### config.mk
export PLATFORM = asap7
export DESIGN_NAME = mux_pipe_n
export DESIGN_NICKNAME = d
export VERILOG_FILES = /design/src/rtl/mux_pkg.sv /design/src/rtl/skid_reg.sv /design/src/rtl/mux_pipe_n.sv
export SDC_FILE = /design/constraint.sdc
export NUM_CORES = 1
export LEC_CHECK = 0
export BUFFER_PORTS_ARGS = -buffer_cell BUFx2_ASAP7_75t_R
export CORE_ASPECT_RATIO = 1.5
export CORE_UTILIZATION = 40
export CORNER = BC
export DETAILED_ROUTE_END_ITERATION = 16
export PLACE_DENSITY = 0.84
export REMOVE_ABC_BUFFERS = 1
export SYNTH_ARGS = -nofsm -noshare
export SYNTH_HDL_FRONTEND = slang
export SYNTH_SLANG_ARGS = --single-unit
export TNS_END_PERCENT = 50
### constraint.sdc
# times in ps, capacitances in fF
create_clock -name clk -period 162 [get_ports clk]
set_input_delay 32.4 -clock clk [delete_from_list [all_inputs] [get_ports clk]]
set_output_delay 32.4 -clock clk [all_outputs]
set_load 3 [all_outputs]
### src/rtl/mux_pkg.sv
// Shared constants and helpers for the registered select mux (mux_pipe_n).
package mux_pkg;

    localparam int ERR_CNT_W = 8;
    localparam logic [ERR_CNT_W-1:0] ERR_CNT_MAX = 8'hFF;

    // Select width for a channel count; never below 1 so a 2-way mux still has a select bit.
    function automatic int clog2(input int value);
        int result;
        result = 1;
        for (int i = 1; i < 31; i++) begin
            if ((1 << i) < value) result = i + 1;
        end
        return result;
    endfunction

endpackage

### src/rtl/skid_reg.sv
// One-entry holding register (data plus valid flag) used behind the mux output
// register when MUX_PIPE_SKID_EN is defined; absent from the default build.
`ifdef MUX_PIPE_SKID_EN
module skid_reg #(
    parameter int WIDTH = 33
) (
    input  logic             clk,
    input  logic             clrn,
    input  logic             load,
    input  logic             unload,
    input  logic [WIDTH-1:0] d,
    output logic             valid,
    output logic [WIDTH-1:0] q
);

    always_ff @(posedge clk or negedge clrn) begin
        if (!clrn) begin
            valid <= 1'b0;
            q     <= '0;
        end else if (load) begin
            valid <= 1'b1;
            q     <= d;
        end else if (unload) begin
            valid <= 1'b0;
        end
    end

endmodule
`endif

### src/rtl/mux_pipe_n.sv
// N-way, W-bit registered select mux with valid/ready handshake and a saturating
// out-of-range select counter. Define MUX_PIPE_SKID_EN to add a one-entry skid register.
module mux_pipe_n
    import mux_pkg::*;
#(
    parameter int N     = 8,
    parameter int W     = 32,
    parameter int SEL_W = clog2(N)
) (
    input  logic                 clk,
    input  logic                 clrn,
    input  logic                 in_valid,
    output logic                 in_ready,
    input  logic [N*W-1:0]       in_data,
    input  logic [SEL_W-1:0]     in_sel,
    output logic                 out_valid,
    input  logic                 out_ready,
    output logic [W-1:0]         out_data,
    output logic                 out_err,
    output logic [ERR_CNT_W-1:0] err_cnt
);

    // Handshake: a transfer happens on a side exactly when valid && ready are both high
    // at a rising edge; a producer holds its payload while valid is high and ready is low.
    logic [W-1:0] sel_word;
    logic         sel_bad;
    logic         accept;

    always_comb begin
        sel_word = '0;
        sel_bad  = (32'(in_sel) >= N);
        for (int k = 0; k < N; k++) begin
            if (32'(in_sel) == k) sel_word = in_data[k*W +: W];
        end
    end

    assign accept = in_valid && in_ready;

    always_ff @(posedge clk or negedge clrn) begin
        if (!clrn) begin
            err_cnt <= '0;
        end else if (accept && sel_bad && (err_cnt != ERR_CNT_MAX)) begin
            err_cnt <= err_cnt + 1'b1;
        end
    end

`ifdef MUX_PIPE_SKID_EN
    logic         out_free;
    logic         skid_valid;
    logic [W:0]   skid_q;
    logic         skid_load;
    logic         skid_unload;

    // in_ready comes only from the skid flag, breaking the combinational path from out_ready.
    assign in_ready    = !skid_valid;
    assign out_free    = !out_valid || out_ready;
    assign skid_load   = accept && !out_free;
    assign skid_unload = skid_valid && out_free;

    skid_reg #(
        .WIDTH(W + 1)
    ) u_skid (
        .clk   (clk),
        .clrn  (clrn),
        .load  (skid_load),
        .unload(skid_unload),
        .d     ({sel_bad, sel_word}),
        .valid (skid_valid),
        .q     (skid_q)
    );

    always_ff @(posedge clk or negedge clrn) begin
        if (!clrn) begin
            out_valid <= 1'b0;
            out_data  <= '0;
            out_err   <= 1'b0;
        end else if (out_free) begin
            if (skid_valid) begin
                out_valid <= 1'b1;
                out_err   <= skid_q[W];
                out_data  <= skid_q[W-1:0];
            end else if (accept) begin
                out_valid <= 1'b1;
                out_err   <= sel_bad;
                out_data  <= sel_word;
            end else begin
                out_valid <= 1'b0;
            end
        end
    end
`else
    assign in_ready = !out_valid || out_ready;

    always_ff @(posedge clk or negedge clrn) begin
        if (!clrn) begin
            out_valid <= 1'b0;
            out_data  <= '0;
            out_err   <= 1'b0;
        end else if (accept) begin
            out_valid <= 1'b1;
            out_err   <= sel_bad;
            out_data  <= sel_word;
        end else if (out_ready) begin
            out_valid <= 1'b0;
        end
    end
`endif

endmodule

==> impl_metrics.tcl, run 1 <==
set metrics [dict create \
    placedCellCount 846 \
    clk_latency_ps 41 \
    avgSynthCellArea_sq_um 0.129 \
    violations "setup timing" \
    timing.final.crit_period_ps 169 \
    antenna_left 0 \
    numCtsBuffers 5 \
    die_height_microns 16.2 \
    path_clk_slew_ps 17 \
    die-area_sq_um 187 \
    synth_area_leaders "DFFASRHQNx1 23%, AO22x1 12%, AO221x1 12%" \
    m3_length_microns 1030 \
    cts_tree "built" \
    netlist_area_sq_um 54.1 \
    synth_warnings 1 \
    postLayoutSetupSlackWorst_ps -6.72 \
    max-slew-margin-rel 0.637 \
    m4_length_microns 304 \
    route.detailed.drc 0 \
    numPortBuffers 296 \
    crit_required_ps 130 \
    syn2layout_area_growth_pct 51.4 \
    place_congestion 0.589 \
    ys_top_cells_by_count "59 x AO21x1, 51 x AO22x1, 44 x AO221x1, 42 x OA21x2, 40 x BUFx2" \
    fin_area_sq_um 81.9 \
    tightestPinTransition_ps 116 \
    avgViaCountPerCell 7.31 \
    ff2ff_path_depth 6 \
    setup_violations 22 \
    p_total_mw 1.34 \
    cp-start-kind "flop" \
    slew_violations 0 \
    drtIter0Drc 139 \
    p_per_area_mw_per_mm2 16300 \
    overflow 0 \
    crit_type "flop to output pin" \
    grt_pass1_vias 6381 \
    fp.dieW_microns 11.5 \
    drive_above_1_share 0.626 \
    hold_viol_final 0 \
    end_kind "output pin" \
    synth-async-reset-ratio 1.00 \
    cts_buffer_depth 2 \
    core_sq_um 133 \
    post-place-ws_ps -21.0 \
    hpwl_microns 1750 \
    start_util 0.408 \
    yosysUniqueCellTypes 31 \
    ctsHtreeMaxLevel 2 \
    reg2reg_slack_ps -6 \
    ir_worst_vdd_mv 5.14 \
    clock-sinks 33 \
    final_nets 1016 \
    wl_per_cell_microns 2.53 \
    hold_class "input port to asynchronous set/reset pin" \
    grt_pass1_wl_microns 3230 \
    fmax_mhz 5930 \
    rows 52 \
    synth-main-ff-cell "DFFASRHQNx1" \
    crit_arrival_ps 136 \
    power.leakage_nw 41.6 \
    fin_util 0.618 \
    dr.pass1.iters 6 \
    diodes 0 \
    maxCapViolCount 0 \
    cts-root-buf "BUFx4" \
    r2r-end "out_data[24]$_DFFE_PN0P_" \
    synth.most_common_cell "AO21x1" \
    post-route-period-util 1.04 \
    place_area_sq_um 80.1 \
    fin_cells 858 \
    finClkSkew_ps 2.32 \
    r2r_start "out_valid$_DFFE_PN0P_" \
    rsz0062_at_grt "yes" \
    grt_max_degree 34 \
    syn_inst 419 \
    yosysSeqAreaShare 0.231 \
    vias 6274 \
    grtUsageTotal 0.136 \
    wl_m2_microns 607 \
    status "finished with violations" \
    drt_wl_total_microns 2170 \
    io_pins 306 \
    fillCellCount 696 \
    yosysTopAreaCellShare 0.231 \
    path_max_fanout 2 \
    synth-seq-cells 33 \
    yosysTopAreaCell "DFFASRHQNx1" \
]
-- cell usage in the layout, fill, tap and decap left out, drive strengths merged --
cell type,Yosys,routed
AO22,51,51
NAND2,2,2
TIELO,1,9
OA31,18,18
DFFASRHQN,33,33
INV,37,37
OR4,1,1
NOR2,3,3
AO222,5,5
OR2,1,1
AND3,3,3
BUF,53,348
AO32,8,8
AND2,38,38
AO221,44,44
TIEHI,1,33
OA211,5,5
OR3,5,5
AO21,59,59
AO33,1,1
OA22,8,8
OA21,42,42
-- sequential cells by signal (all words and copies together) (netlist names) --
signal,cells
out_data,32
out_valid,1
-- through the flow --
step	setup TNS, ps	hold WS (ps)
floorplan	-2029	15.5
global placement	-517	49.0
detailed placement	-594	49.2
CTS	-124	7.88
global route	-214	8.39
finish	-86.3	6.14
-- power by group --
group          switching, mW  total, mW  leakage, nW  internal, mW
clock                  0.111      0.275        0.881         0.164
sequential            0.0158      0.358         4.06         0.342
combinational          0.312      0.707         36.6         0.395
total                  0.438       1.34         41.6         0.901
-- worst max-delay path by stage --
stage,from,endpoint,slack (ps),depth (start not counted)
6_report,out_valid$_DFFE_PN0P_,in_ready,-7,3
5_1_grt,out_valid$_DFFE_PN0P_,out_data[24]$_DFFE_PN0P_,-11,6
3_3_place_gp,in_sel[0],out_data[11]$_DFFE_PN0P_,-19,7
3_5_place_dp,in_sel[0],out_data[11]$_DFFE_PN0P_,-21,7
4_1_cts,out_valid$_DFFE_PN0P_,out_data[24]$_DFFE_PN0P_,-7,6
2_1_floorplan,out_valid$_DFFE_PN0P_,out_data[11]$_DFFE_PN0P_,-67,3
-- final cells by class --
type | count | area [sq um] | share of cell area
clock buffer | 8 | 1.05 | 0.0128
tap | 104 | 3.03 | 0.0370
tie | 42 | 1.84 | 0.0224
inverter | 37 | 1.74 | 0.0212
sequential | 33 | 12.5 | 0.153
multi-input combinational | 294 | 35.3 | 0.431
timing repair buffer | 340 | 26.5 | 0.323
-- kinds of logic after synthesis --
group	after synthesis	synth area share
buf+inv	90	0.118
simple gates	53	0.0913
compound gates	241	0.558
flops	33	0.231
other cells	2	0.00162
-- per-layer routing --
metal | global-route usage | up-vias | part of all wire
M7 | 0 | - | 0
M6 | 0 | 0 | 0
M5 | 0.0791 | 0 | 0.10
M4 | 0.0525 | 188 | 0.14
M3 | 0.284 | 670 | 0.48
M2 | 0.251 | 3171 | 0.28
M1 | - | 2245 | -
-- repair_timing --
action                                  CTS  global route
hold buffers                              0             0
resized for setup                        12             1
hold endpoints to repair                  0             0
pin swaps                                 2             0
setup buffers                             2             0
cloned                                    2             0
endpoints found under the setup margin    9            32
-- worst max-delay path: stages (launching register included) --
cell	delay [ps]
DFFASRHQNx1	46
OR2x6	23
BUFx6f	13
BUFx6f	12
Power figures use the tool's default switching activity.
==> inputs of run 2 (changes only) <==
==> constraint.sdc (replaced) <==
# times in ps, capacitances in fF
create_clock -name clk -period 145 [get_ports clk]
set_input_delay 29 -clock clk [delete_from_list [all_inputs] [get_ports clk]]
set_output_delay 29 -clock clk [all_outputs]
set_load 3 [all_outputs]
==> run 2 against run 1 <==
  * The run still ends with setup timing unresolved
  * Setup slack got worse by 12 ps
  * Non-clock buffer count rose by 6
  * Register-to-register slack got worse by 12 ps
  * Clock power rose by 11%
  * Sequential share of layout area fell by 0.16 points
  * Clock skew fell by 0.40 ps
  * Core utilization rose by 0.65 points
  * Critical endpoint unchanged
==> impl_metrics.tcl, run 2 (synthesized netlist as in run 1, its figures left out) <==
set metrics [dict create \
    crit_required_ps 116 \
    overflow 0 \
    numCtsBuffers 5 \
    seq_area_sq_um 12.5 \
    syn2layout_area_growth_pct 52.9 \
    status "finished with violations" \
    cp-start-kind "flop" \
    setup_violations 33 \
    layout_common_cells "293 x BUFx2, 59 x AO21x1, 51 x AO22x1, 44 x AO221x1, 42 x OA21x2" \
    ctsHtreeMaxLevel 2 \
    die_height_microns 16.2 \
    tightestPinTransition_ps 114 \
    fillCellCount 730 \
    max-slew-margin-rel 0.643 \
    route.detailed.drc 0 \
    crit_type "flop to output pin" \
    hpwl_microns 1750 \
    fin_area_sq_um 82.8 \
    path_common_cell "BUFx6f" \
    rows 52 \
    layout_commonest_cell "BUFx2" \
    hold_viol_final 0 \
    grt_pass1_wl_microns 3200 \
    wl_per_cell_microns 2.48 \
    place_congestion 0.588 \
    grtUsageTotal 0.135 \
    core_sq_um 133 \
    fmax_mhz 6110 \
    path_clk_slew_ps 17 \
    clock-sinks 33 \
    place_area_sq_um 80.5 \
    ir_worst_vdd_mv 7.26 \
    grt_pass1_vias 6412 \
    max_stage_delay_ps 46 \
    power.leakage_nw 42.5 \
    diodes 0 \
    cts_tree "built" \
    vias 6256 \
    clk_latency_ps 41 \
    hold_class "input port to asynchronous set/reset pin" \
    die-area_sq_um 187 \
    crit_family "flip-flops" \
    crit_arrival_ps 135 \
    postLayoutSetupSlackWorst_ps -18.8 \
    antenna_left 0 \
    final_nets 1022 \
    cpMaxStageDelayCell "DFFASRHQNx1" \
    critPathBufInv 2 \
    dr.pass1.iters 4 \
    p_per_area_mw_per_mm2 18200 \
    drt_wl_total_microns 2150 \
    fp.dieW_microns 11.5 \
    avgViaCountPerCell 7.24 \
    finClkSkew_ps 1.93 \
    start_util 0.408 \
    path_cells "OR2x6 -> BUFx6f -> BUFx6f" \
    numPortBuffers 296 \
    io_pins 306 \
    cts-root-buf "BUFx4" \
    cts_buffer_depth 2 \
    path_max_fanout 2 \
    fin_util 0.624 \
    largestRegisters "out_data x32, out_valid x1" \
    ff2ff_path_depth 6 \
    crit_cells 3 \
    post-route-period-util 1.13 \
    multiInputGateArea_sq_um 35.3 \
    drive_above_1_share 0.629 \
    maxCapViolCount 0 \
    drtIter0Drc 159 \
    rsz0062_at_grt "yes" \
    violations "setup timing" \
    largest_reg_flops 32 \
    timing.final.crit_period_ps 164 \
    slew_violations 0 \
    end_kind "output pin" \
    grt_max_degree 34 \
    regMostFlops "out_data" \
]
-- run 2: cell types whose count changed in the layout (fill, tap and decap cells not counted) --
cell | previous run | this run
AND2x4 | 3 | 4
BUFx6f | 18 | 22
BUFx3 | 27 | 32
BUFx2 | 296 | 293
AND2x2 | 35 | 34
-- run 2: where the power goes --
part / internal (mW) / switching, mW / leakage [nW] / total [mW]
Clock: 0.184 / 0.121 / 0.881 / 0.305
Sequential: 0.382 / 0.0181 / 4.06 / 0.400
Combinational: 0.451 / 0.351 / 37.6 / 0.802
Total: 1.02 / 0.490 / 42.5 / 1.51
-- run 2: metrics by stage --
stage | cells | TNS, ps | setup slack (ps) | hold slack [ps] | power, mW
after floorplan | 406 | -2573 | -84.4 | 12.1 | 0.840
after global placement | 849 | -953 | -32.2 | 49.0 | 1.17
after detailed placement | 849 | -1006 | -35.5 | 49.1 | 1.19
after CTS | 862 | -516 | -19.3 | 4.38 | 1.50
after global routing | 864 | -518 | -23.7 | 4.75 | 1.55
final | 864 | -380 | -18.8 | 3.02 | 1.51
-- run 2: path summary, 6_finish.rpt --
check                      slack [ps]                       end                    start
max reg2reg                       -17  out_data[24]$_DFFE_PN0P_    out_valid$_DFFE_PN0P_
max                               -19                  in_ready    out_valid$_DFFE_PN0P_
min reg2reg                        49   out_data[1]$_DFFE_PN0P_  out_data[1]$_DFFE_PN0P_
min                                 3  out_data[20]$_DFFE_PN0P_                     clrn
max in group asynchronous         115  out_data[10]$_DFFE_PN0P_                     clrn
min in group clk                   20   out_data[9]$_DFFE_PN0P_             in_data[201]
-- run 2: layout make-up --
| class | count | share of cell area |
|---|---|---|
| Clock buffer | 8 | 0.0127 |
| Inverter | 37 | 0.0210 |
| Multi-Input combinational cell | 294 | 0.427 |
| Sequential cell | 33 | 0.151 |
| Tap cell | 104 | 0.0366 |
| Tie cell | 42 | 0.0222 |
| Timing Repair Buffer | 346 | 0.330 |
-- run 2: worst reg2reg max path: stages, from the launching register on --
cell         delay [ps]
DFFASRHQNx1          46
OR2x6                23
BUFx6f               14
NAND2x2              15
BUFx6f               20
AO21x1               16
OA22x2               16
-- run 2: timing repair --
action,in CTS,in global routing
gates resized for setup,13,10
cloned,2,2
endpoints found under the setup margin,33,36
setup buffers,3,0
hold buffers,0,0
pin swaps,1,16
-- run 2: routing by layer --
metal	track usage	vias up	wire [microns]
M5	0.0819	0	229
M6	0	0	0
M3	0.284	665	1010
M7	0	-	0
M1	-	2257	-
M2	0.245	3140	588
M4	0.0527	194	318
==> inputs of run 3 (changes only) <==
--- a/config.mk
+++ b/config.mk
@@ -11,6 +11,7 @@
 export CORNER = BC
 export DETAILED_ROUTE_END_ITERATION = 16
 export PLACE_DENSITY = 0.84
+export RECOVER_POWER = 100
 export REMOVE_ABC_BUFFERS = 1
 export SYNTH_ARGS = -nofsm -noshare
 export SYNTH_HDL_FRONTEND = slang
==> constraint.sdc (replaced) <==
# times in ps, capacitances in fF
create_clock -name clk -period 150 [get_ports clk]
set_input_delay 7.5 -clock clk [delete_from_list [all_inputs] [get_ports clk]]
set_output_delay 7.5 -clock clk [all_outputs]
set_load 3 [all_outputs]
==> run 3 against run 2 <==
  * The flow still finishes with violations (setup timing)
  * Register-to-register slack improved by 17 ps
  * Core utilization fell by 0.11 points
  * Sequential share of layout area barely moved
  * First-iteration DRC count fell by 21%
  * Largest power group unchanged
  * Final area fell by 0.18%
  * Via count fell by 0.14%
  * Setup slack improved by 18 ps
==> impl_metrics.tcl, run 3 (synthesized netlist as in run 1, its figures left out) <==
set metrics [dict create \
    holdPathStages 4 \
    p_sw_frac 0.328 \
    postLayoutSetupSlackWorst_ps -0.541 \
    p_int_mw 0.977 \
    path_clk_slew_ps 17 \
    crit_required_ps 179 \
    wl_m2_microns 640 \
    cpMaxStageDelayCell "DFFASRHQNx1" \
    m3_length_microns 1040 \
    path_max_fanout 15 \
    maxCapViolCount 0 \
    drive_above_1_share 0.631 \
    avgViaCountPerCell 7.19 \
    largest_reg_flops 32 \
    clockPowerShare 0.205 \
    die_height_microns 16.2 \
    syn2layout_area_growth_pct 52.7 \
    drt_wl_total_microns 2180 \
    regMostFlops "out_data" \
    crit_cells 5 \
    setup_violations 2 \
    fmax_mhz 6640 \
    largestRegisters "out_data x32, out_valid x1" \
    die-area_sq_um 187 \
    dr.pass1.iters 6 \
    power.leakage_nw 41.9 \
    ir_worst_vdd_mv 4.94 \
    pwr-share-comb 0.529 \
    cp-start-kind "flop" \
    slew_violations 0 \
    cts-root-buf "BUFx4" \
    end_kind "flop" \
    tightestPinTransition_ps 91.0 \
    post-route-period-util 1.00 \
    fin_util 0.623 \
    status "finished with violations" \
    crit_type "flop to flop" \
    io_pins 306 \
    place_congestion 0.597 \
    setup-tns-final_ps -0.927 \
    antenna_left 0 \
    timing.final.crit_period_ps 151 \
    clk_latency_ps 41 \
    violations "setup timing" \
    netSwitchingPower_mw 0.477 \
    crit_family "flip-flops" \
    rows 52 \
    max_stage_delay_ps 45 \
    route.detailed.drc 0 \
    finClkSkew_ps 1.76 \
    grt_pass1_vias 6335 \
    numPortBuffers 296 \
    hold_class "input port to flop" \
    p_per_area_mw_per_mm2 17600 \
    start_util 0.408 \
    m4_length_microns 287 \
    grtUsageTotal 0.137 \
    core_sq_um 133 \
    numCtsBuffers 5 \
    max-slew-margin-rel 0.716 \
    drtIter0Drc 125 \
    p_total_mw 1.45 \
    grt_max_degree 27 \
    critPathBufInv 1 \
    hpwl_microns 1760 \
    wl_per_cell_microns 2.50 \
    rsz0062_at_grt "yes" \
    fillCellCount 718 \
    hold_viol_final 0 \
    overflow 0 \
    diodes 0 \
    vias 6247 \
    crit_arrival_ps 180 \
    fp.dieW_microns 11.5 \
    cts_tree "built" \
    hold_slack_ps 5.51 \
    grt_pass1_wl_microns 3230 \
    layout_commonest_cell "BUFx2" \
    ctsHtreeMaxLevel 2 \
    path_cells "OR2x6 -> NAND2x2 -> BUFx6f -> AO21x1 -> OA22x2" \
    cts_buffer_depth 2 \
    layout_common_cells "309 x BUFx2, 59 x AO21x1, 51 x AO22x1, 44 x AO221x1, 42 x OA21x2" \
    clock-sinks 33 \
    highest_layer "M5" \
    final_nets 1027 \
    ff2ff_path_depth 5 \
    seqPwrFrac 0.266 \
]
## run 3: per-stage QoR
stage | worst slack, ps | instances | area [sq um]
finish | -0.541 | 869 | 82.7
global route | -3.63 | 869 | 82.7
CTS | -0.883 | 867 | 82.4
detailed placement | -12.5 | 844 | 80.0
global placement | -10.6 | 844 | 80.0
floorplan | -79.4 | 406 | 51.2
## run 3: worst min-delay path, delay by kind of cell
family / cells / cell delay, ps
buffers and inverters: 1 / 10
AO/OA/AOI/OAI: 3 / 42
## run 3: area by class of cell
| cell class | count | area [sq um] | share of cell area |
|---|---|---|---|
| flip-flops and latches | 33 | 12.5 | 0.151 |
| repair buffers | 351 | 27.2 | 0.329 |
| well taps | 104 | 3.03 | 0.0367 |
| tie cells | 42 | 1.84 | 0.0222 |
| multi-input cells | 294 | 35.3 | 0.427 |
| clock buffers | 8 | 1.05 | 0.0127 |
| inverters | 37 | 1.74 | 0.0210 |
## run 3: path summary, 6_finish.rpt
kind                       slack (ps)                       end                    start
max in group asynchronous         104   out_data[8]$_DFFE_PN0P_                     clrn
max reg2reg                      -0.5   out_data[0]$_DFFE_PN0P_    out_valid$_DFFE_PN0P_
min in group asynchronous          12   out_data[2]$_DFFE_PN0P_                     clrn
max                              -0.5   out_data[0]$_DFFE_PN0P_    out_valid$_DFFE_PN0P_
min                                 6  out_data[29]$_DFFE_PN0P_              in_data[61]
min reg2reg                        49   out_data[1]$_DFFE_PN0P_  out_data[1]$_DFFE_PN0P_
## run 3: power by group through the flow
| stage | registers (mW) | logic [mW] | clock network, mW |
|---|---|---|---|
| floorplan | 0.392 | 0.420 | 0 |
| global placement | 0.393 | 0.738 | 0 |
| detailed placement | 0.395 | 0.749 | 0 |
| CTS | 0.387 | 0.764 | 0.299 |
| global route | 0.389 | 0.795 | 0.309 |
| finish | 0.387 | 0.769 | 0.298 |
## run 3: repair_timing
action / in CTS / in global routing
setup endpoints to repair: 33 / 17
hold buffers: 13 / 0
endpoints found under the hold margin: 41 / 0
gates resized for setup: 6 / 1
cloned: 0 / 0
pin swaps: 1 / 2
setup buffers: 2 / 2
## run 3: layer usage
metal / GRT usage / up-vias
M7: 0 / -
M6: 0 / 0
M5: 0.0704 / 0
M4: 0.0489 / 190
M3: 0.288 / 621
M2: 0.259 / 3169
M1: - / 2267
